This run uses the IHP SG13G2 PDK with a modified .lib file. The gates' delay, capacitance and power values were changed, so the results differ from those of the original IHP SG13G2. The other PDK files (.lef, .gds, wire RC) are unchanged.

--- src/rtl/uart_apb_regs_if.sv ---
// APB3 bus bundle between the APB bridge (master) and the UART register file (slave).
interface uart_apb_regs_if;
    logic        PSEL;
    logic        PENABLE;
    logic        PWRITE;
    logic [4:0]  PADDR;
    logic [31:0] PWDATA;
    logic [31:0] PRDATA;
    logic        PREADY;
    logic        PSLVERR;

    modport master (
        output PSEL, PENABLE, PWRITE, PADDR, PWDATA,
        input  PRDATA, PREADY, PSLVERR
    );

    modport slave (
        input  PSEL, PENABLE, PWRITE, PADDR, PWDATA,
        output PRDATA, PREADY, PSLVERR
    );
endinterface

--- src/rtl/uart_apb_regs.sv ---
// UART APB3 register file: control, baud divisor, live status, sticky W1C flags with
// interrupt mask, and a DATA window that strobes the TX/RX FIFOs.
module uart_apb_regs #(
    parameter int unsigned          NUM_STAT  = 13,
    parameter int unsigned          DIV_W     = 16,
    parameter logic [DIV_W-1:0]     DIV_RESET = DIV_W'(434),
    parameter int unsigned          DATA_W    = 8
) (
    input  logic                 clk,
    input  logic                 rst,
    uart_apb_regs_if.slave       bus,
    input  logic [NUM_STAT-1:0]  stat_in,
    input  logic                 tx_full,
    input  logic                 rx_empty,
    input  logic [DATA_W-1:0]    rx_data,
    output logic [DATA_W-1:0]    tx_data,
    output logic                 tx_wr,
    output logic                 rx_rd,
    output logic [7:0]           ctrl,
    output logic [DIV_W-1:0]     baud_div,
    output logic                 irq
);

    localparam logic [2:0] A_CTRL   = 3'd0;
    localparam logic [2:0] A_BAUD   = 3'd1;
    localparam logic [2:0] A_STATUS = 3'd2;
    localparam logic [2:0] A_FLAGS  = 3'd3;
    localparam logic [2:0] A_INTEN  = 3'd4;
    localparam logic [2:0] A_DATA   = 3'd5;

    logic [31:0]         prdata_q;
    logic                pslverr_q;
    logic [NUM_STAT-1:0] status;
    logic [NUM_STAT-1:0] flags;
    logic [NUM_STAT-1:0] int_en;

    logic                setup_c;
    logic                wr_ok_c;
    logic [2:0]          word_c;
    logic [31:0]         rdata_c;
    logic                err_c;
    logic [NUM_STAT-1:0] clr_c;
    logic [NUM_STAT-1:0] set_c;
    logic                unused_bits;

    assign bus.PRDATA  = prdata_q;
    assign bus.PSLVERR = pslverr_q;
    assign bus.PREADY  = 1'b1;

    assign setup_c = bus.PSEL & ~bus.PENABLE;
    assign word_c  = bus.PADDR[4:2];
    // Error decision was latched at setup, so a write commits only if it was accepted then.
    assign wr_ok_c = bus.PSEL & bus.PENABLE & bus.PWRITE & ~pslverr_q;
    assign clr_c   = (wr_ok_c && word_c == A_FLAGS) ? bus.PWDATA[NUM_STAT-1:0] : '0;
    // STATUS already holds last cycle's stat_in, so it doubles as the edge-detect history.
    assign set_c   = stat_in & ~status;
    assign unused_bits = ^{bus.PADDR[1:0], bus.PWDATA};

    // Read data and error response for the address presented in the setup phase.
    always_comb begin
        rdata_c = '0;
        err_c   = 1'b0;
        case (word_c)
            A_CTRL:   rdata_c = 32'(ctrl);
            A_BAUD:   rdata_c = 32'(baud_div);
            A_STATUS: begin
                rdata_c = 32'(status);
                err_c   = bus.PWRITE;
            end
            A_FLAGS:  rdata_c = 32'(flags);
            A_INTEN:  rdata_c = 32'(int_en);
            A_DATA: begin
                if (bus.PWRITE) begin
                    err_c = tx_full;
                end else if (rx_empty) begin
                    err_c = 1'b1;
                end else begin
                    rdata_c = 32'(rx_data);
                end
            end
            default:  err_c = 1'b1;
        endcase
    end

    // Bus response and RX pop strobe, both launched from the setup edge.
    always_ff @(posedge clk or posedge rst) begin
        if (rst) begin
            prdata_q  <= '0;
            pslverr_q <= 1'b0;
            rx_rd     <= 1'b0;
        end else begin
            pslverr_q <= setup_c & err_c;
            rx_rd     <= setup_c & ~bus.PWRITE & (word_c == A_DATA) & ~rx_empty;
            if (setup_c && !bus.PWRITE) begin
                prdata_q <= rdata_c;
            end
        end
    end

    // Writable registers and TX push, committed on the access edge.
    always_ff @(posedge clk or posedge rst) begin
        if (rst) begin
            ctrl     <= '0;
            baud_div <= DIV_RESET;
            int_en   <= '0;
            tx_data  <= '0;
            tx_wr    <= 1'b0;
        end else begin
            tx_wr <= wr_ok_c & (word_c == A_DATA);
            if (wr_ok_c) begin
                case (word_c)
                    A_CTRL:  ctrl     <= bus.PWDATA[7:0];
                    A_BAUD:  baud_div <= bus.PWDATA[DIV_W-1:0];
                    A_INTEN: int_en   <= bus.PWDATA[NUM_STAT-1:0];
                    A_DATA:  tx_data  <= bus.PWDATA[DATA_W-1:0];
                    default: ;
                endcase
            end
        end
    end

    // Status snapshot, sticky flags (set beats clear) and registered interrupt.
    always_ff @(posedge clk or posedge rst) begin
        if (rst) begin
            status <= '0;
            flags  <= '0;
            irq    <= 1'b0;
        end else begin
            status <= stat_in;
            flags  <= (flags & ~clr_c) | set_c;
            irq    <= |(flags & int_en);
        end
    end

endmodule
--- src/flat_wrapper.sv ---
// flat-port wrapper written by rule: the top's interface ports become plain ports
module uart_apb_regs_flat 
#(
    parameter int unsigned          NUM_STAT  = 13,
    parameter int unsigned          DIV_W     = 16,
    parameter logic [DIV_W-1:0]     DIV_RESET = DIV_W'(434),
    parameter int unsigned          DATA_W    = 8
)
  (clk, rst, stat_in, tx_full, rx_empty, rx_data, tx_data, tx_wr, rx_rd, ctrl, baud_div, irq, bus_PSEL, bus_PENABLE, bus_PWRITE, bus_PADDR, bus_PWDATA, bus_PRDATA, bus_PREADY, bus_PSLVERR);
  uart_apb_regs_if bus_i ();
  input  logic clk;
  input  logic rst;
  input  logic [NUM_STAT-1:0] stat_in;
  input  logic tx_full;
  input  logic rx_empty;
  input  logic [DATA_W-1:0] rx_data;
  output logic [DATA_W-1:0] tx_data;
  output logic tx_wr;
  output logic rx_rd;
  output logic [7:0] ctrl;
  output logic [DIV_W-1:0] baud_div;
  output logic irq;
  input wire logic [$bits(bus_i.PSEL)-1:0] bus_PSEL;
  input wire logic [$bits(bus_i.PENABLE)-1:0] bus_PENABLE;
  input wire logic [$bits(bus_i.PWRITE)-1:0] bus_PWRITE;
  input wire logic [$bits(bus_i.PADDR)-1:0] bus_PADDR;
  input wire logic [$bits(bus_i.PWDATA)-1:0] bus_PWDATA;
  output wire logic [$bits(bus_i.PRDATA)-1:0] bus_PRDATA;
  output wire logic [$bits(bus_i.PREADY)-1:0] bus_PREADY;
  output wire logic [$bits(bus_i.PSLVERR)-1:0] bus_PSLVERR;
  assign bus_i.PSEL = bus_PSEL;
  assign bus_i.PENABLE = bus_PENABLE;
  assign bus_i.PWRITE = bus_PWRITE;
  assign bus_i.PADDR = bus_PADDR;
  assign bus_i.PWDATA = bus_PWDATA;
  assign bus_PRDATA = bus_i.PRDATA;
  assign bus_PREADY = bus_i.PREADY;
  assign bus_PSLVERR = bus_i.PSLVERR;
  uart_apb_regs #(.NUM_STAT(NUM_STAT), .DIV_W(DIV_W), .DIV_RESET(DIV_RESET), .DATA_W(DATA_W)) u_core (.clk(clk), .rst(rst), .bus(bus_i), .stat_in(stat_in), .tx_full(tx_full), .rx_empty(rx_empty), .rx_data(rx_data), .tx_data(tx_data), .tx_wr(tx_wr), .rx_rd(rx_rd), .ctrl(ctrl), .baud_div(baud_div), .irq(irq));
endmodule
--- config.mk ---
export PLATFORM = ihp-sg13g2
export DESIGN_NAME = uart_apb_regs_flat
export DESIGN_NICKNAME = d
export VERILOG_FILES = /design/src/rtl/uart_apb_regs_if.sv /design/src/rtl/uart_apb_regs.sv /design/src/flat_wrapper.sv
export SDC_FILE = /design/constraint.sdc
export NUM_CORES = 1
export LEC_CHECK = 0
export ABC_AREA = 1
export BUFFER_PORTS_ARGS = -buffer_cell sg13g2_buf_2
export CAP_MARGIN = 20
export CORE_ASPECT_RATIO = 1.75
export CORE_MARGIN = 30
export CORE_UTILIZATION = 32
export CTS_BUF_LIST = sg13g2_buf_2 sg13g2_buf_4 sg13g2_buf_8
export DETAILED_ROUTE_END_ITERATION = 6
export LIB_FILES = /design/modified/sg13g2_stdcell_typ_1p20V_25C.lib
export PLACE_DENSITY = 0.66
export SLEW_MARGIN = 20
export SYNTH_ARGS = -nofsm -noshare
export SYNTH_HDL_FRONTEND = slang
export SYNTH_SLANG_ARGS = --single-unit
export TNS_END_PERCENT = 30
--- constraint.sdc ---
create_clock -name clk -period 4.6 [get_ports clk]
set_clock_uncertainty 0.15 [all_clocks]
set_input_delay 0.69 -clock clk [delete_from_list [all_inputs] [get_ports clk]]
set_output_delay 0.69 -clock clk [all_outputs]
set_load 0.02 [all_outputs]
--- ihp-sg13g2_excerpts/config.mk ---
# Some lines of ihp-sg13g2/config.mk
# A value set with ?= is a default, which the design's own settings replace.
export DONT_USE_CELLS += \
sg13g2_lgcp_1 \
sg13g2_sighold \
sg13g2_slgcp_1 \
sg13g2_dfrbp_2
export IO_PLACER_V ?= Metal2
export IO_PLACER_H ?= Metal3
export MIN_ROUTING_LAYER    ?= Metal2
export MAX_ROUTING_LAYER    ?= Metal5
--- ihp-sg13g2_excerpts/tech.lef ---
# Some lines of ihp-sg13g2/lef/sg13g2_tech.lef
LAYER Metal2
  TYPE ROUTING ;
  DIRECTION VERTICAL ;
  PITCH 0.48 ;
  WIDTH 0.20 ;
END Metal2
LAYER Metal3
  TYPE ROUTING ;
  DIRECTION HORIZONTAL ;
  PITCH 0.42 ;
  WIDTH 0.20 ;
END Metal3
LAYER Metal4
  TYPE ROUTING ;
  DIRECTION VERTICAL ;
  PITCH 0.48 ;
  WIDTH 0.20 ;
END Metal4
LAYER Metal5
  TYPE ROUTING ;
  DIRECTION HORIZONTAL ;
  PITCH 0.42 ;
  WIDTH 0.20 ;
END Metal5
# Some lines of ihp-sg13g2/lef/sg13g2_stdcell.lef
SITE CoreSite
  CLASS CORE ;
  SIZE 0.48 BY 3.78 ;
END CoreSite
--- ihp-sg13g2_excerpts/setRC.tcl ---
# Some lines of ihp-sg13g2/setRC.tcl
# kohm/um and pF/um, for estimates until the routed wires are extracted.
set_layer_rc -layer Metal2 -resistance 2.53519E-03 -capacitance 1.69121E-04
set_layer_rc -layer Metal3 -resistance 1.54329E-03 -capacitance 1.82832E-04
set_layer_rc -layer Metal4 -resistance 6.31424E-04 -capacitance 1.66454E-04
set_layer_rc -layer Metal5 -resistance 6.84051E-04 -capacitance 8.57431E-05
set_wire_rc -signal -resistance 2.07259E-03 -capacitance 1.73072E-04
set_wire_rc -clock -resistance 2.48603E-03 -capacitance 1.44812E-04
--- ihp-sg13g2_excerpts/modified/cells.lib ---
/* modified .lib (not the original values) */
/* Excerpt of the modified library that the flow read. It holds, for a selection of cell families,
   the type with the most total area after synthesis of run 1. It also covers part of the worst
   setup path after layout of run 1. Some of that path's arcs have their delay table, with only the
   index points near the path's slews and loads. Further tables are examples, with their first few
   index points only. Everything else is left out. */
/* /design/modified/sg13g2_stdcell_typ_1p20V_25C.lib (modified) */
library (sg13g2_stdcell_typ_1p20V_25C) {
  delay_model : table_lookup;
  capacitive_load_unit (1,pf);
  leakage_power_unit : "1pW";
  time_unit : "1ns";
  voltage_unit : "1V";
  nom_voltage : 1.2;
  power_lut_template (POWER_7x7ds1) {
    variable_1 : input_transition_time;
    variable_2 : total_output_net_capacitance;
  }
  lu_table_template (TIMING_DELAY_7x7ds1) {
    variable_1 : input_net_transition;
    variable_2 : total_output_net_capacitance;
  }
  power_lut_template (passive_POWER_7x1ds1) {
    variable_1 : input_transition_time;
  }
  cell (sg13g2_a21oi_1) {
    area : 9.072;
    cell_leakage_power : 201.48;
    pin (Y) {
      direction : "output";
      function : "!((A1*A2)+B1)";
      timing () {
        related_pin : "A1";
        timing_sense : negative_unate;
        timing_type : combinational;
        cell_rise (TIMING_DELAY_7x7ds1) {
          index_1 ("0.0186, 0.0966");
          index_2 ("0.001, 0.0234, 0.039");
          values ( \
            "0.0426883, 0.16262, 0.24455", \
            "0.0661095, 0.192157, 0.274473" \
          );
        }
      }
    }
    pin (A1) {
      direction : "input";
      capacitance : 0.00394824;
    }
    pin (A2) {
      direction : "input";
      capacitance : 0.00399483;
    }
    pin (B1) {
      direction : "input";
      capacitance : 0.00377056;
    }
  }
  cell (sg13g2_buf_1) {
    area : 7.2576;
    cell_leakage_power : 212.912;
    pin (X) {
      direction : "output";
      function : "A";
    }
    pin (A) {
      direction : "input";
      capacitance : 0.00221812;
    }
  }
  cell (sg13g2_buf_2) {
    area : 9.072;
    pin (X) {
      direction : "output";
      function : "A";
      timing () {
        related_pin : "A";
        timing_sense : positive_unate;
        timing_type : combinational;
        cell_rise (TIMING_DELAY_7x7ds1) {
          index_1 ("0.0186, 0.0966");
          index_2 ("0.001, 0.0468");
          values ( \
            "0.0375658, 0.0845553", \
            "0.0626506, 0.110364" \
          );
        }
      }
    }
    pin (A) {
      direction : "input";
      capacitance : 0.00256687;
    }
  }
  cell (sg13g2_dfrbpq_1) {
    area : 48.9888;
    cell_leakage_power : 939.349;
    pin (Q) {
      direction : "output";
      function : "IQ";
      timing () {
        related_pin : "CLK";
        timing_sense : non_unate;
        timing_type : rising_edge;
        cell_rise (TIMING_DELAY_7x7ds1) {
          index_1 ("0.0186, 0.0966, 0.174");
          index_2 ("0.001, 0.0234, 0.039");
          values ( \
            "0.146933, 0.208263, 0.24898", \
            "0.18225, 0.24412, 0.284946", \
            "0.206379, 0.268135, 0.308951" \
          );
        }
      }
    }
    pin (CLK) {
      direction : "input";
      capacitance : 0.00396064;
      internal_power () {
        rise_power (passive_POWER_7x1ds1) {
          index_1 ("0.0186, 0.0966");
          values ( \
            "0.00629668, 0.00607648" \
          );
        }
      }
    }
    pin (D) {
      direction : "input";
      capacitance : 0.00203006;
    }
    pin (RESET_B) {
      direction : "input";
      capacitance : 0.00727392;
    }
    ff (IQ,IQN) {
      clear : "RESET_B'";
      clocked_on : "CLK";
      next_state : "D";
    }
  }
  cell (sg13g2_inv_1) {
    area : 5.4432;
    cell_leakage_power : 171.999;
    pin (Y) {
      direction : "output";
      function : "!(A)";
      timing () {
        related_pin : "A";
        timing_sense : negative_unate;
        timing_type : combinational;
        cell_rise (TIMING_DELAY_7x7ds1) {
          index_1 ("0.0186, 0.0966");
          index_2 ("0.001, 0.0234, 0.039");
          values ( \
            "0.0240607, 0.0993294, 0.14992", \
            "0.0466051, 0.149033, 0.20164" \
          );
        }
      }
    }
    pin (A) {
      direction : "input";
      capacitance : 0.00329757;
    }
  }
  cell (sg13g2_nand2_1) {
    area : 7.2576;
    cell_leakage_power : 164.116;
    pin (Y) {
      direction : "output";
      function : "!(A*B)";
      internal_power () {
        related_pin : "B";
        rise_power (POWER_7x7ds1) {
          index_1 ("0.0186, 0.0966");
          index_2 ("0.001, 0.0234");
          values ( \
            "0.00172634, 0.00185691", \
            "0.00159133, 0.00173643" \
          );
        }
      }
    }
    pin (A) {
      direction : "input";
      capacitance : 0.00395372;
    }
    pin (B) {
      direction : "input";
      capacitance : 0.00408002;
    }
  }
  cell (sg13g2_nand3_1) {
    area : 9.072;
    pin (Y) {
      direction : "output";
      function : "!(A*B*C)";
      timing () {
        related_pin : "A";
        timing_sense : negative_unate;
        timing_type : combinational;
        cell_fall (TIMING_DELAY_7x7ds1) {
          index_1 ("0.0966, 0.174, 0.3294");
          index_2 ("0.0234, 0.039, 0.0648");
          values ( \
            "0.204056, 0.292034, 0.436768", \
            "0.237189, 0.326908, 0.471913", \
            "0.292535, 0.391157, 0.541307" \
          );
        }
      }
    }
    pin (A) {
      direction : "input";
      capacitance : 0.00394528;
    }
    pin (B) {
      direction : "input";
      capacitance : 0.004123;
    }
    pin (C) {
      direction : "input";
      capacitance : 0.00408146;
    }
  }
  cell (sg13g2_nor2_1) {
    area : 7.2576;
    cell_leakage_power : 178.286;
    pin (Y) {
      direction : "output";
      function : "!(A+B)";
    }
    pin (A) {
      direction : "input";
      capacitance : 0.00422655;
    }
    pin (B) {
      direction : "input";
      capacitance : 0.00405749;
    }
  }
  cell (sg13g2_nor3_2) {
    area : 16.3296;
    pin (Y) {
      direction : "output";
      function : "!(A+B+C)";
      timing () {
        related_pin : "C";
        timing_sense : negative_unate;
        timing_type : combinational;
        cell_rise (TIMING_DELAY_7x7ds1) {
          index_1 ("0.0186, 0.0966, 0.174");
          index_2 ("0.001, 0.0468");
          values ( \
            "0.044909, 0.24592", \
            "0.0674416, 0.274354", \
            "0.0812774, 0.304045" \
          );
        }
      }
    }
    pin (A) {
      direction : "input";
      capacitance : 0.00800597;
    }
    pin (B) {
      direction : "input";
      capacitance : 0.007995;
    }
    pin (C) {
      direction : "input";
      capacitance : 0.00774487;
    }
  }
  cell (sg13g2_o21ai_1) {
    area : 9.072;
    cell_leakage_power : 336.862;
    pin (Y) {
      direction : "output";
      function : "!((A1+A2)*B1)";
      timing () {
        related_pin : "A2";
        timing_sense : negative_unate;
        timing_type : combinational;
        cell_rise (TIMING_DELAY_7x7ds1) {
          index_1 ("0.0186, 0.0966");
          index_2 ("0.001, 0.0234, 0.039");
          values ( \
            "0.0491264, 0.181746, 0.271938", \
            "0.0738338, 0.211673, 0.302161" \
          );
        }
      }
      internal_power () {
        related_pin : "B1";
        rise_power (POWER_7x7ds1) {
          index_1 ("0.0186, 0.0966");
          index_2 ("0.001, 0.0234");
          values ( \
            "0.00146722, 0.00191215", \
            "0.00133435, 0.00170767" \
          );
        }
      }
    }
    pin (A1) {
      direction : "input";
      capacitance : 0.00418072;
    }
    pin (A2) {
      direction : "input";
      capacitance : 0.00414234;
    }
    pin (B1) {
      direction : "input";
      capacitance : 0.00397994;
    }
  }
  cell (sg13g2_tiehi) {
    area : 7.2576;
    cell_leakage_power : 115.552;
    pin (L_HI) {
      direction : "output";
      function : "1";
    }
  }
}
# results with the modified .lib
# Use of the excerpt's cells after synthesis of run 1
synth_cells_by_type:
  columns: ["cell_type", "count", "total_area_um2"]
  rows:
  - ["dfrbpq_1", 91, 4458.0]
  - ["nand2_1", 106, 769.3]
  - ["o21ai_1", 72, 653.2]
  - ["nand3_1", 43, 390.1]
  - ["inv_1", 47, 255.8]
  - ["nor2_1", 35, 254.0]
  - ["a21oi_1", 19, 172.4]
  - ["buf_1", 22, 159.7]
  - ["buf_2", 9, 81.6]
  - ["nor3_2", 3, 49.0]
  - ["tiehi", 1, 7.3]
  - ["other types (13)", 48, 562.4]
  - ["all cells", 496, 7812.8]

# Worst setup path after layout of run 1, arc by arc
# With extracted wires. A load is pins plus wire; the timer also models wire resistance, so a delay can differ from the table's value at that load.
layout_launch:
  kind: "input to register"
  port_arrival_ns: 0.6900
layout_path_arcs:
  columns: ["cell_type", "pins", "edge_in_out", "input_wire_delay_ns", "in_slew_ns", "output_load_pF", "cell_delay_ns"]
  rows:
  - ["buf_2", "A->X", "rise->rise", 0.0001, 0.0001, 0.0279, 0.0588]
  - ["nand2_2", "A->Y", "rise->fall", 0.0002, 0.0440, 0.0085, 0.0490]
  - ["nor3_2", "C->Y", "fall->rise", 0.0001, 0.0380, 0.0411, 0.2274]
  - ["nand3_1", "A->Y", "rise->fall", 0.0007, 0.2744, 0.0306, 0.3170]
  - ["buf_1", "A->X", "fall->fall", 0.0002, 0.2778, 0.0420, 0.1506]
  - ["buf_1", "A->X", "fall->fall", 0.0012, 0.0917, 0.0401, 0.1187]
  - ["o21ai_1", "A2->Y", "fall->rise", 0.0003, 0.0866, 0.0048, 0.0941]
layout_capture:
  t_arrival_ns: 1.7083
  required_ns: 4.4668
  slack_ns: 2.7584

# results with the modified .lib
==> results of run 1 <==
==> per-layer routing <==
metal | track usage, % | part of all wire (%)
Metal3 | 8.549 | 45
Metal2 | 13.47 | 49
Metal5 | 0 | 0.063
Metal4 | 0.1284 | 5.9
==> flip-flops by register name, indices dropped and copies added (netlist names) <==
signal	count
u_core.tx_data	8
u_core.flags	13
u_core.bus.PSLVERR	1
u_core.bus.PRDATA	16
u_core.irq	1
u_core.status	13
u_core.int_en	13
u_core.rx_rd	1
u_core.baud_div	16
u_core.tx_wr	1
u_core.ctrl	8
==> placed cells by master (no fill, tap or decap), types with 10 or more instances in the layout <==
cell type / instances
a21oi_1: 19
buf_1: 45
buf_2: 98
buf_8: 17
dfrbpq_1: 91
inv_1: 47
nand2_1: 106
nand3_1: 43
nor2_1: 35
nor3_1: 10
o21ai_1: 72
tielo: 16
==> cells in the mapped netlist (4+ instances only) <==
master	count	area share (%)
buf_4	6	1.1
nand2_2	5	0.70
o21ai_1	72	8.4
buf_8	4	1.2
nor3_1	10	1.2
nand4_1	7	0.98
a21oi_1	19	2.2
inv_1	47	3.3
dfrbpq_1	91	57
buf_1	22	2.0
nor2_1	35	3.3
nand3_1	43	5.0
buf_2	9	1.0
nor2b_1	4	0.46
nand2_1	106	9.8
==> metrics by stage <==
step / hold WS, ns / total power [uW]
after global placement: 0.1026 / 971.2
after global routing: 0.1272 / 1462
after detailed placement: 0.1041 / 978.9
final: 0.1087 / 1389
after floorplan: 0.09496 / 876.2
after CTS: 0.1109 / 1403
==> cells by family (layout without fill, tap and decap cells) <==
logic type | after synthesis | count (layout) | synth area share, %
compound gates | 92 | 92 | 10.71
simple gates | 218 | 218 | 22.67
buf+inv | 93 | 217 | 9.382
flops | 91 | 91 | 57.06
other cells | 2 | 17 | 0.1858
==> cell type report <==
cell class              instances  area, um2
clock buffers                  22      473.6
tie cells                      17      123.4
fillers                      1554      14820
inverters                      52      310.3
flip-flops and latches         91       4458
multi-input cells             310       2607
repair buffers                143       1216
==> worst max-delay path, stage by stage <==
cell and delay, ns:
buf_2 0.06, nand2_2 0.05, nor3_2 0.23, nand3_1 0.32
buf_1 0.15, buf_1 0.12, o21ai_1 0.09
==> power breakdown <==
| group | internal (uW) | switching, uW |
|---|---|---|
| registers | 674 | 49.3 |
| logic | 65.2 | 182 |
| clock network | 180 | 237 |
| total | 919 | 468 |
==> worst paths after layout <==
| path | from | to | depth (start not counted) |
|---|---|---|---|
| min in group asynchronous | rst | u_core.status[8]$_DFF_PP0_ | 2 |
| setup reg to reg | u_core.bus.PSLVERR$_DFF_PP0_ | u_core.int_en[2]$_DFFE_PP0P_ | 5 |
| hold / removal | u_core.status[9]$_DFF_PP0_ | u_core.flags[9]$_DFF_PP0_ | 1 |
| hold reg to reg | u_core.status[9]$_DFF_PP0_ | u_core.flags[9]$_DFF_PP0_ | 1 |
| max in group asynchronous | rst | u_core.flags[12]$_DFF_PP0_ | 6 |
| setup / recovery | bus_PWRITE | u_core.int_en[2]$_DFFE_PP0P_ | 7 |
==> impl_metrics.py, run 1 <==
metrics = {
    "detailed_routing": {
        "wl_metal3_um": 8575,
        "dr_wl_metal4_um": 1135,
        "vias": 3830,
        "wl_per_cell_um": 30.23,
        "metal2_length_um": 9475,
        "drc": 0,
        "vias_per_cell": 6.031,
        "drtIter0Drc": 298,
        "firstDrtPassIters": 4,
        "ant_nets": 0,
        "finalWirelength_um": 19200,
    },
    "floorplanning": {
        "dieArea_um2": 47500,
        "start_util_pct": 32.55,
        "core_um2": 24000,
        "nWellTaps": 0,
        "rows": 54,
        "die_x_um": 178.1,
        "ios": 134,
        "fp.dieH_um": 266.7,
    },
    "global_routing": {
        "grt_pass1_vias": 3866,
        "grt.total_usage_pct": 5.423,
        "antenna_found_initial": 0,
        "grt_overflow": 0,
        "grt_max_degree": 17,
        "grt_pass1_wl_um": 28040,
    },
    "finish": {
        "syn_to_final_growth_pct": 17.60,
        "drive_gt1_share_pct": 21.42,
        "instances_no_fill": 635,
        "stdcell_area_um2": 9188,
        "num-nets-final": 697,
        "fin_util_pct": 38.28,
        "antennaDiodeCount": 0,
    },
    "clock_network": {
        "cts_setup_buffers": 0,
        "cts_sinks": 91,
        "clkLatencyLatePin_ns": 0.15,
        "cts_buffer_depth": 2,
        "cts_tree": "done",
        "cts_buffers": 17,
        "cts-htree-levels": 4,
        "holdBufCountCts": 0,
        "cts_resized": 0,
        "clk_pin_slew_ns": 0.02,
        "cts-root-buf": "buf_8",
    },
    "synthesis": {
        "avgSynthCellArea_um2": 15.75,
        "syn_inst": 496,
        "synth_seq_area_share_pct": 57.06,
        "synth_cell_types": 24,
        "ys_ff_latch": 91,
        "synth.cell_area_um2": 7813,
        "synth_flop_cell": "dfrbpq_1",
        "ys_warn_count": 1,
    },
    "place": {
        "place_ws_ns": 2.611,
        "dpl_cell_area_um2": 8715,
        "gp_congestion": 0.5332,
        "dpl.hpwl_um": 16120,
        "port_buffers": 98,
        "place_inst": 613,
    },
    "worst_setup_path": {
        "crit_required_ns": 4.47,
        "critPathKind": "primary input to flip-flop",
        "ff2ff_setup_slack_ns": 3.22,
        "worstSetupEndpointType": "flip-flop",
        "path_max_fanout": 8,
        "crit_path_start_kind": "primary input",
        "critPathArrivalTime_ns": 1.71,
    },
    "sta": {
        "relSlewSlack_pct": 80.97,
        "hold_viol": 0,
        "drv_fanout": 1,
        "tightest_slew_ns": 0.4771,
        "rsz0062_at_grt": "no",
        "setup_viol": 0,
        "setup-tns-final_ns": 0,
        "fmax_mhz": 543.0,
        "period_needed_ns": 1.842,
        "slew_violations": 0,
        "setup_slack_ns": 2.758,
        "period_share_pct": 40.03,
    },
    "run_status": {
        "status": "finished, violations left",
        "violations": "fanout limit",
    },
    "flow_run": {
        "cap_viol_max_count": 0,
    },
    "power": {
        "ir_worst_vdd_v": 0.003151,
        "leakage_uw": 1.924,
        "p_per_area_nw_per_um2": 151.2,
    },
    "min_path": {
        "hp-class": "flip-flop to flip-flop",
    },
}
No activity file was read; power rests on OpenSTA's default activity.
==> run 2, diff against run 1 <==
==> constraint.sdc (replaced) <==
create_clock -name clk -period 1.7 [get_ports clk]
set_clock_uncertainty 0.15 [all_clocks]
set_input_delay 0.255 -clock clk [delete_from_list [all_inputs] [get_ports clk]]
set_output_delay 0.255 -clock clk [all_outputs]
set_load 0.02 [all_outputs]
# results with the modified .lib
==> run 2 against run 1 <==
  * The flow still finishes with violations (fanout limit)
  * Sequential share of layout area down 0.74 points
  * Critical endpoint is now u_core.int_en[3]$_DFFE_PP0P_
  * Hold slack worse by 0.078 ns
  * Sequential power rose to 2.7 times the previous value
  * Sequential cell count unchanged
==> impl_metrics.py, run 2 (synthesis gave the netlist of run 1 again) <==
metrics = {
    "power": {
        "p_per_area_nw_per_um2": 402.4,
        "ir_worst_vdd_v": 0.006297,
        "pwr-share-comb_pct": 18.0,
        "p_switching_uw": 1260,
        "pwr-share-clk_pct": 29.8,
        "leakage_uw": 1.903,
        "sw_frac_of_total_pct": 33.57,
        "seq_power_share_pct": 52.1,
        "p_int_uw": 2492,
    },
    "clock_network": {
        "cts-root-buf": "buf_8",
        "cts_buffer_depth": 2,
        "cts_sinks": 91,
        "clkLatencyLatePin_ns": 0.15,
        "cts_setup_buffers": 0,
        "cts_tree": "done",
        "cts-htree-levels": 4,
        "cts_buffers": 17,
        "clk_pin_slew_ns": 0.02,
    },
    "sta": {
        "holdWs_ns": 0.03026,
        "period_share_pct": 73.05,
        "setup_viol": 0,
        "fmax_mhz": 805.2,
        "setup_slack_ns": 0.4581,
        "drv_fanout": 1,
        "relSlewSlack_pct": 87.22,
        "hold_viol": 0,
        "period_needed_ns": 1.242,
        "tightest_slew_ns": 0.3205,
        "slew_violations": 0,
        "rsz0062_at_grt": "no",
        "setup-tns-final_ns": 0,
    },
    "detailed_routing": {
        "vias": 3844,
        "drc": 0,
        "vias_per_cell": 5.941,
        "finalWirelength_um": 19520,
        "drtIter0Drc": 210,
        "firstDrtPassIters": 4,
        "ant_nets": 0,
        "wl_per_cell_um": 30.17,
    },
    "place": {
        "gp_congestion": 0.5547,
        "dpl_cell_area_um2": 8807,
        "dpl.hpwl_um": 16510,
        "port_buffers": 98,
        "place_ws_ns": 0.3076,
    },
    "flow_run": {
        "cap_viol_max_count": 0,
    },
    "worst_setup_path": {
        "crit_path_start_kind": "primary input",
        "worstSetupEndpointType": "flip-flop",
        "critPathKind": "primary input to flip-flop",
        "path_max_fanout": 8,
        "critPathArrivalTime_ns": 1.12,
        "crit_required_ns": 1.58,
    },
    "floorplanning": {
        "fp.dieH_um": 266.7,
        "dieArea_um2": 47500,
        "start_util_pct": 32.55,
        "ios": 134,
        "core_um2": 24000,
        "nWellTaps": 0,
        "die_x_um": 178.1,
        "rows": 54,
    },
    "finish": {
        "drive_gt1_share_pct": 22.10,
        "syn_to_final_growth_pct": 19.41,
        "layout_commonest_cell": "nand2_1",
        "antennaDiodeCount": 0,
        "mostFrequentLayoutCells": "nand2_1, buf_2, dfrbpq_1, o21ai_1, buf_1",
        "fillCellCount": 1571,
        "fin_util_pct": 38.87,
        "num-nets-final": 709,
        "stdcell_area_um2": 9330,
    },
    "run_status": {
        "violations": "fanout limit",
        "status": "finished, violations left",
    },
    "global_routing": {
        "grt_overflow": 0,
        "grt_use_metal2_pct": 14.06,
        "grt_pass1_wl_um": 28490,
        "metal4_usage_pct": 0.1467,
        "grt_max_degree": 17,
        "grt.total_usage_pct": 5.550,
        "grt_pass1_vias": 3911,
        "top_usage_layer": "Metal2",
        "metal3_usage_pct": 8.519,
        "antenna_found_initial": 0,
    },
    "min_path": {
        "hp-class": "primary input to flip-flop",
    },
}
## run 2: changes by cell type in the layout (fill, tap and decap cells not counted), sizes merged
cell,change
buf,+9
dlygate4sd3,+3
## run 2: timing repair
action	in CTS	in global routing
gates resized for setup	0	0
hold endpoints to repair	0	3
hold buffers	0	3
setup endpoints to repair	0	0
## run 2: path summary, 6_finish.rpt
kind	start	endpoint	slack, ns	depth (start not counted)
max reg2reg	u_core.bus.PSLVERR$_DFF_PP0_	u_core.int_en[3]$_DFFE_PP0P_	0.48	6
min	stat_in[3]	u_core.status[3]$_DFF_PP0_	0.03	1
min reg2reg	u_core.status[11]$_DFF_PP0_	u_core.flags[11]$_DFF_PP0_	0.11	1
max	bus_PWRITE	u_core.int_en[3]$_DFFE_PP0P_	0.46	8
min in group asynchronous	rst	u_core.status[2]$_DFF_PP0_	0.17	2
max in group asynchronous	rst	u_core.int_en[9]$_DFFE_PP0P_	0.79	4
## run 2: per-stage QoR
step,total power (uW),std cells
after CTS,3792,644
final,3754,647
after global routing,3955,647
after global placement,2632,622
after detailed placement,2656,622
after floorplan,2359,511
## run 2: cell type report
cell class / instances / area, um2 / share of cell area [%]
sequential: 91 / 4458 / 47.78
multi-input combinational: 310 / 2607 / 27.95
timing repair buffer: 155 / 1352 / 14.49
clock buffer: 22 / 473.6 / 5.076
inverter: 52 / 315.7 / 3.384
tie: 17 / 123.4 / 1.322
## run 2: worst max-delay path, cell delays in order
cell and delay (ns):
buf_2 0.06, nand2_2 0.05, nor3_2 0.22, nand3_1 0.27, buf_4 0.11, buf_2 0.07
nand2_1 0.04, o21ai_1 0.04
## run 2: power by group through the flow
stage / registers [uW] / clock network (uW) / logic [uW]
2_1_floorplan: 2040 / 0 / 318
3_3_place_gp: 1960 / 0 / 676
3_5_place_dp: 1960 / 0 / 691
4_1_cts: 1960 / 1140 / 692
5_1_grt: 1980 / 1210 / 761
6_report: 1960 / 1120 / 677
## run 2: routing by layer
layer   up-vias  wire length [um]  share of wire [%]
Metal1     1950                 -                  -
Metal2     1792              9985                 51
Metal3       98              8626                 44
Metal4        4               891                4.6
Metal5        -                20               0.10
==> run 3, diff against run 2 <==
==> constraint.sdc (replaced) <==
create_clock -name clk -period 1.2 [get_ports clk]
set_clock_uncertainty 0.15 [all_clocks]
set_input_delay 0.18 -clock clk [delete_from_list [all_inputs] [get_ports clk]]
set_output_delay 0.18 -clock clk [all_outputs]
set_load 0.02 [all_outputs]
# results with the modified .lib
==> run 3 against run 2 <==
  * The run still ends with fanout limit unresolved
  * Clock power grew 41%
  * Sequential cell count is the same
  * Via count grew 3.9%
  * Worst setup slack lost 0.30 ns
  * Sequential power grew 41%
  * Critical endpoint is now u_core.int_en[8]$_DFFE_PP0P_
  * Highest routed layer is now Metal4
==> impl_metrics.py, run 3 (synthesis gave the netlist of run 1 again) <==
metrics = {
    "run_status": {
        "status": "finished, violations left",
        "violations": "fanout limit",
    },
    "sta": {
        "period_share_pct": 87.20,
        "rsz0062_at_grt": "no",
        "fmax_mhz": 955.6,
        "slew_violations": 0,
        "relSlewSlack_pct": 91.67,
        "setup-tns-final_ns": 0,
        "tightest_slew_ns": 0.2089,
        "setup_viol": 0,
        "hold_viol": 0,
        "period_needed_ns": 1.046,
        "drv_fanout": 1,
    },
    "global_routing": {
        "grt.total_usage_pct": 5.565,
        "antenna_found_initial": 0,
        "grt_overflow": 0,
        "grt_pass1_wl_um": 28750,
        "grt_max_degree": 17,
        "grt_pass1_vias": 4019,
    },
    "power": {
        "seq_power_share_pct": 51.8,
        "pwr-share-comb_pct": 18.6,
        "p_int_uw": 3552,
        "leakage_uw": 1.874,
        "sw_frac_of_total_pct": 33.55,
        "p_switching_uw": 1794,
        "pwr-share-clk_pct": 29.6,
        "p_per_area_nw_per_um2": 552.0,
        "ir_worst_vdd_v": 0.01230,
    },
    "clock_network": {
        "cts_resized": 0,
        "cts_buffer_depth": 2,
        "clkLatencyLatePin_ns": 0.15,
        "cts_sinks": 91,
        "cts_buffers": 17,
        "cts_tree": "done",
        "cts-htree-levels": 4,
        "cts_setup_buffers": 0,
        "clk_pin_slew_ns": 0.02,
        "cts-root-buf": "buf_8",
    },
    "place": {
        "dpl.hpwl_um": 16410,
        "dpl_cell_area_um2": 8938,
        "gp_congestion": 0.5554,
        "port_buffers": 98,
    },
    "detailed_routing": {
        "vias": 3993,
        "metal2_length_um": 10130,
        "finalWirelength_um": 19650,
        "drtIter0Drc": 279,
        "firstDrtPassIters": 4,
        "vias_per_cell": 5.924,
        "wl_per_cell_um": 29.16,
        "drc": 0,
        "dr_wl_metal4_um": 704,
        "wl_metal3_um": 8818,
        "ant_nets": 0,
    },
    "finish": {
        "stdcell_area_um2": 9689,
        "layout_commonest_cell": "buf_2",
        "num-nets-final": 736,
        "mostFrequentLayoutCells": "buf_2, nand2_1, dfrbpq_1, o21ai_1, buf_1",
        "drive_gt1_share_pct": 22.70,
        "fillCellCount": 1550,
        "syn_to_final_growth_pct": 24.01,
        "antennaDiodeCount": 0,
    },
    "floorplanning": {
        "dieArea_um2": 47500,
        "ios": 134,
        "core_um2": 24000,
        "fp.dieH_um": 266.7,
        "start_util_pct": 32.55,
        "nWellTaps": 0,
        "die_x_um": 178.1,
        "rows": 54,
    },
    "worst_setup_path": {
        "critPathSlowestCell": "dfrbpq_1",
        "crit_required_ns": 1.06,
        "critPathArrivalTime_ns": 0.91,
        "path_cells": "nor3_2, buf_1, nand3_1, buf_2, buf_1, o21ai_1",
        "critPathKind": "flip-flop to flip-flop",
        "worstSetupEndpointType": "flip-flop",
        "crit_path_start_kind": "flip-flop",
        "critPathMostFrequentCell": "buf_1",
        "path_max_fanout": 7,
        "max_stage_delay_ns": 0.17,
    },
    "min_path": {
        "hp-class": "primary input to flip-flop",
    },
    "flow_run": {
        "cap_viol_max_count": 0,
    },
}
[run 3: cell types whose count changed in the layout (fill, tap and decap cells not counted), sizes merged]
cell and delta:
buf +13, dlygate4sd3 +14
[run 3: per-stage QoR]
step / total power [uW] / utilization [%] / hold slack [ns] / instances / worst slack (ns)
3_5_place_dp: 3768 / 37.23 / 0.1049 / 635 / 0.05806
6_report: 5348 / 40.36 / 0.01865 / 674 / 0.1536
5_1_grt: 5630 / 40.36 / 0.01576 / 674 / 0.08078
4_1_cts: 5395 / 40.29 / 0.0002962 / 673 / 0.1505
3_3_place_gp: 3739 / 37.23 / 0.1053 / 635 / 0.08544
2_1_floorplan: 3342 / - / 0.06030 / 511 / 0.01564
[run 3: worst max-delay path: cells and delay by family (launching register included)]
| kind | cells | cell delay [ns] |
|---|---|---|
| AND/OR/NAND/NOR | 2 | 0.21 |
| flip-flops | 1 | 0.17 |
| buffers and inverters | 3 | 0.30 |
| AO/OA/AOI/OAI | 1 | 0.10 |
[run 3: final timing paths]
kind                            slack, ns                    startpoint                                to  depth (start not counted)
worst min register to register       0.11    u_core.status[9]$_DFF_PP0_         u_core.flags[9]$_DFF_PP0_                          1
worst min-delay path                 0.02                 bus_PWDATA[7]    u_core.baud_div[7]$_DFFE_PP1P_                          2
max in group asynchronous            0.49                           rst  u_core.bus.PRDATA[5]$_DFFE_PP0P_                          4
worst max register to register       0.15  u_core.bus.PSLVERR$_DFF_PP0_      u_core.int_en[8]$_DFFE_PP0P_                          6
worst max-delay path                 0.15  u_core.bus.PSLVERR$_DFF_PP0_      u_core.int_en[8]$_DFFE_PP0P_                          6
min in group asynchronous            0.09                           rst     u_core.tx_data[6]$_DFFE_PP0P_                          2
[run 3: layout make-up]
| type | count | area, um2 | share of cell area [%] |
|---|---|---|---|
| Clock buffer | 22 | 473.6 | 4.888 |
| Multi-Input combinational cell | 310 | 2607 | 26.91 |
| Tie cell | 17 | 123.4 | 1.273 |
| Timing Repair Buffer | 182 | 1711 | 17.66 |
| Sequential cell | 91 | 4458 | 46.01 |
| Inverter | 52 | 315.7 | 3.258 |
[run 3: repair_timing]
item,in CTS,in global routing
setup endpoints to repair,0,0
hold buffers,16,1
hold endpoints to repair,16,1
[run 3: power groups by stage]
stage	Clock (uW)	Combinational (uW)	Sequential [uW]
global placement	0	965	2770
detailed placement	0	982	2790
global route	1720	1110	2810
finish	1580	993	2770
floorplan	0	450	2890
CTS	1610	1010	2780
[run 3: layer usage]
layer	global-route usage (%)	vias to the layer above	part of all wire [%]
Metal1	-	1996	-
Metal2	13.94	1884	52
Metal3	8.785	113	45
Metal4	0	0	3.6
Metal5	0	-	0
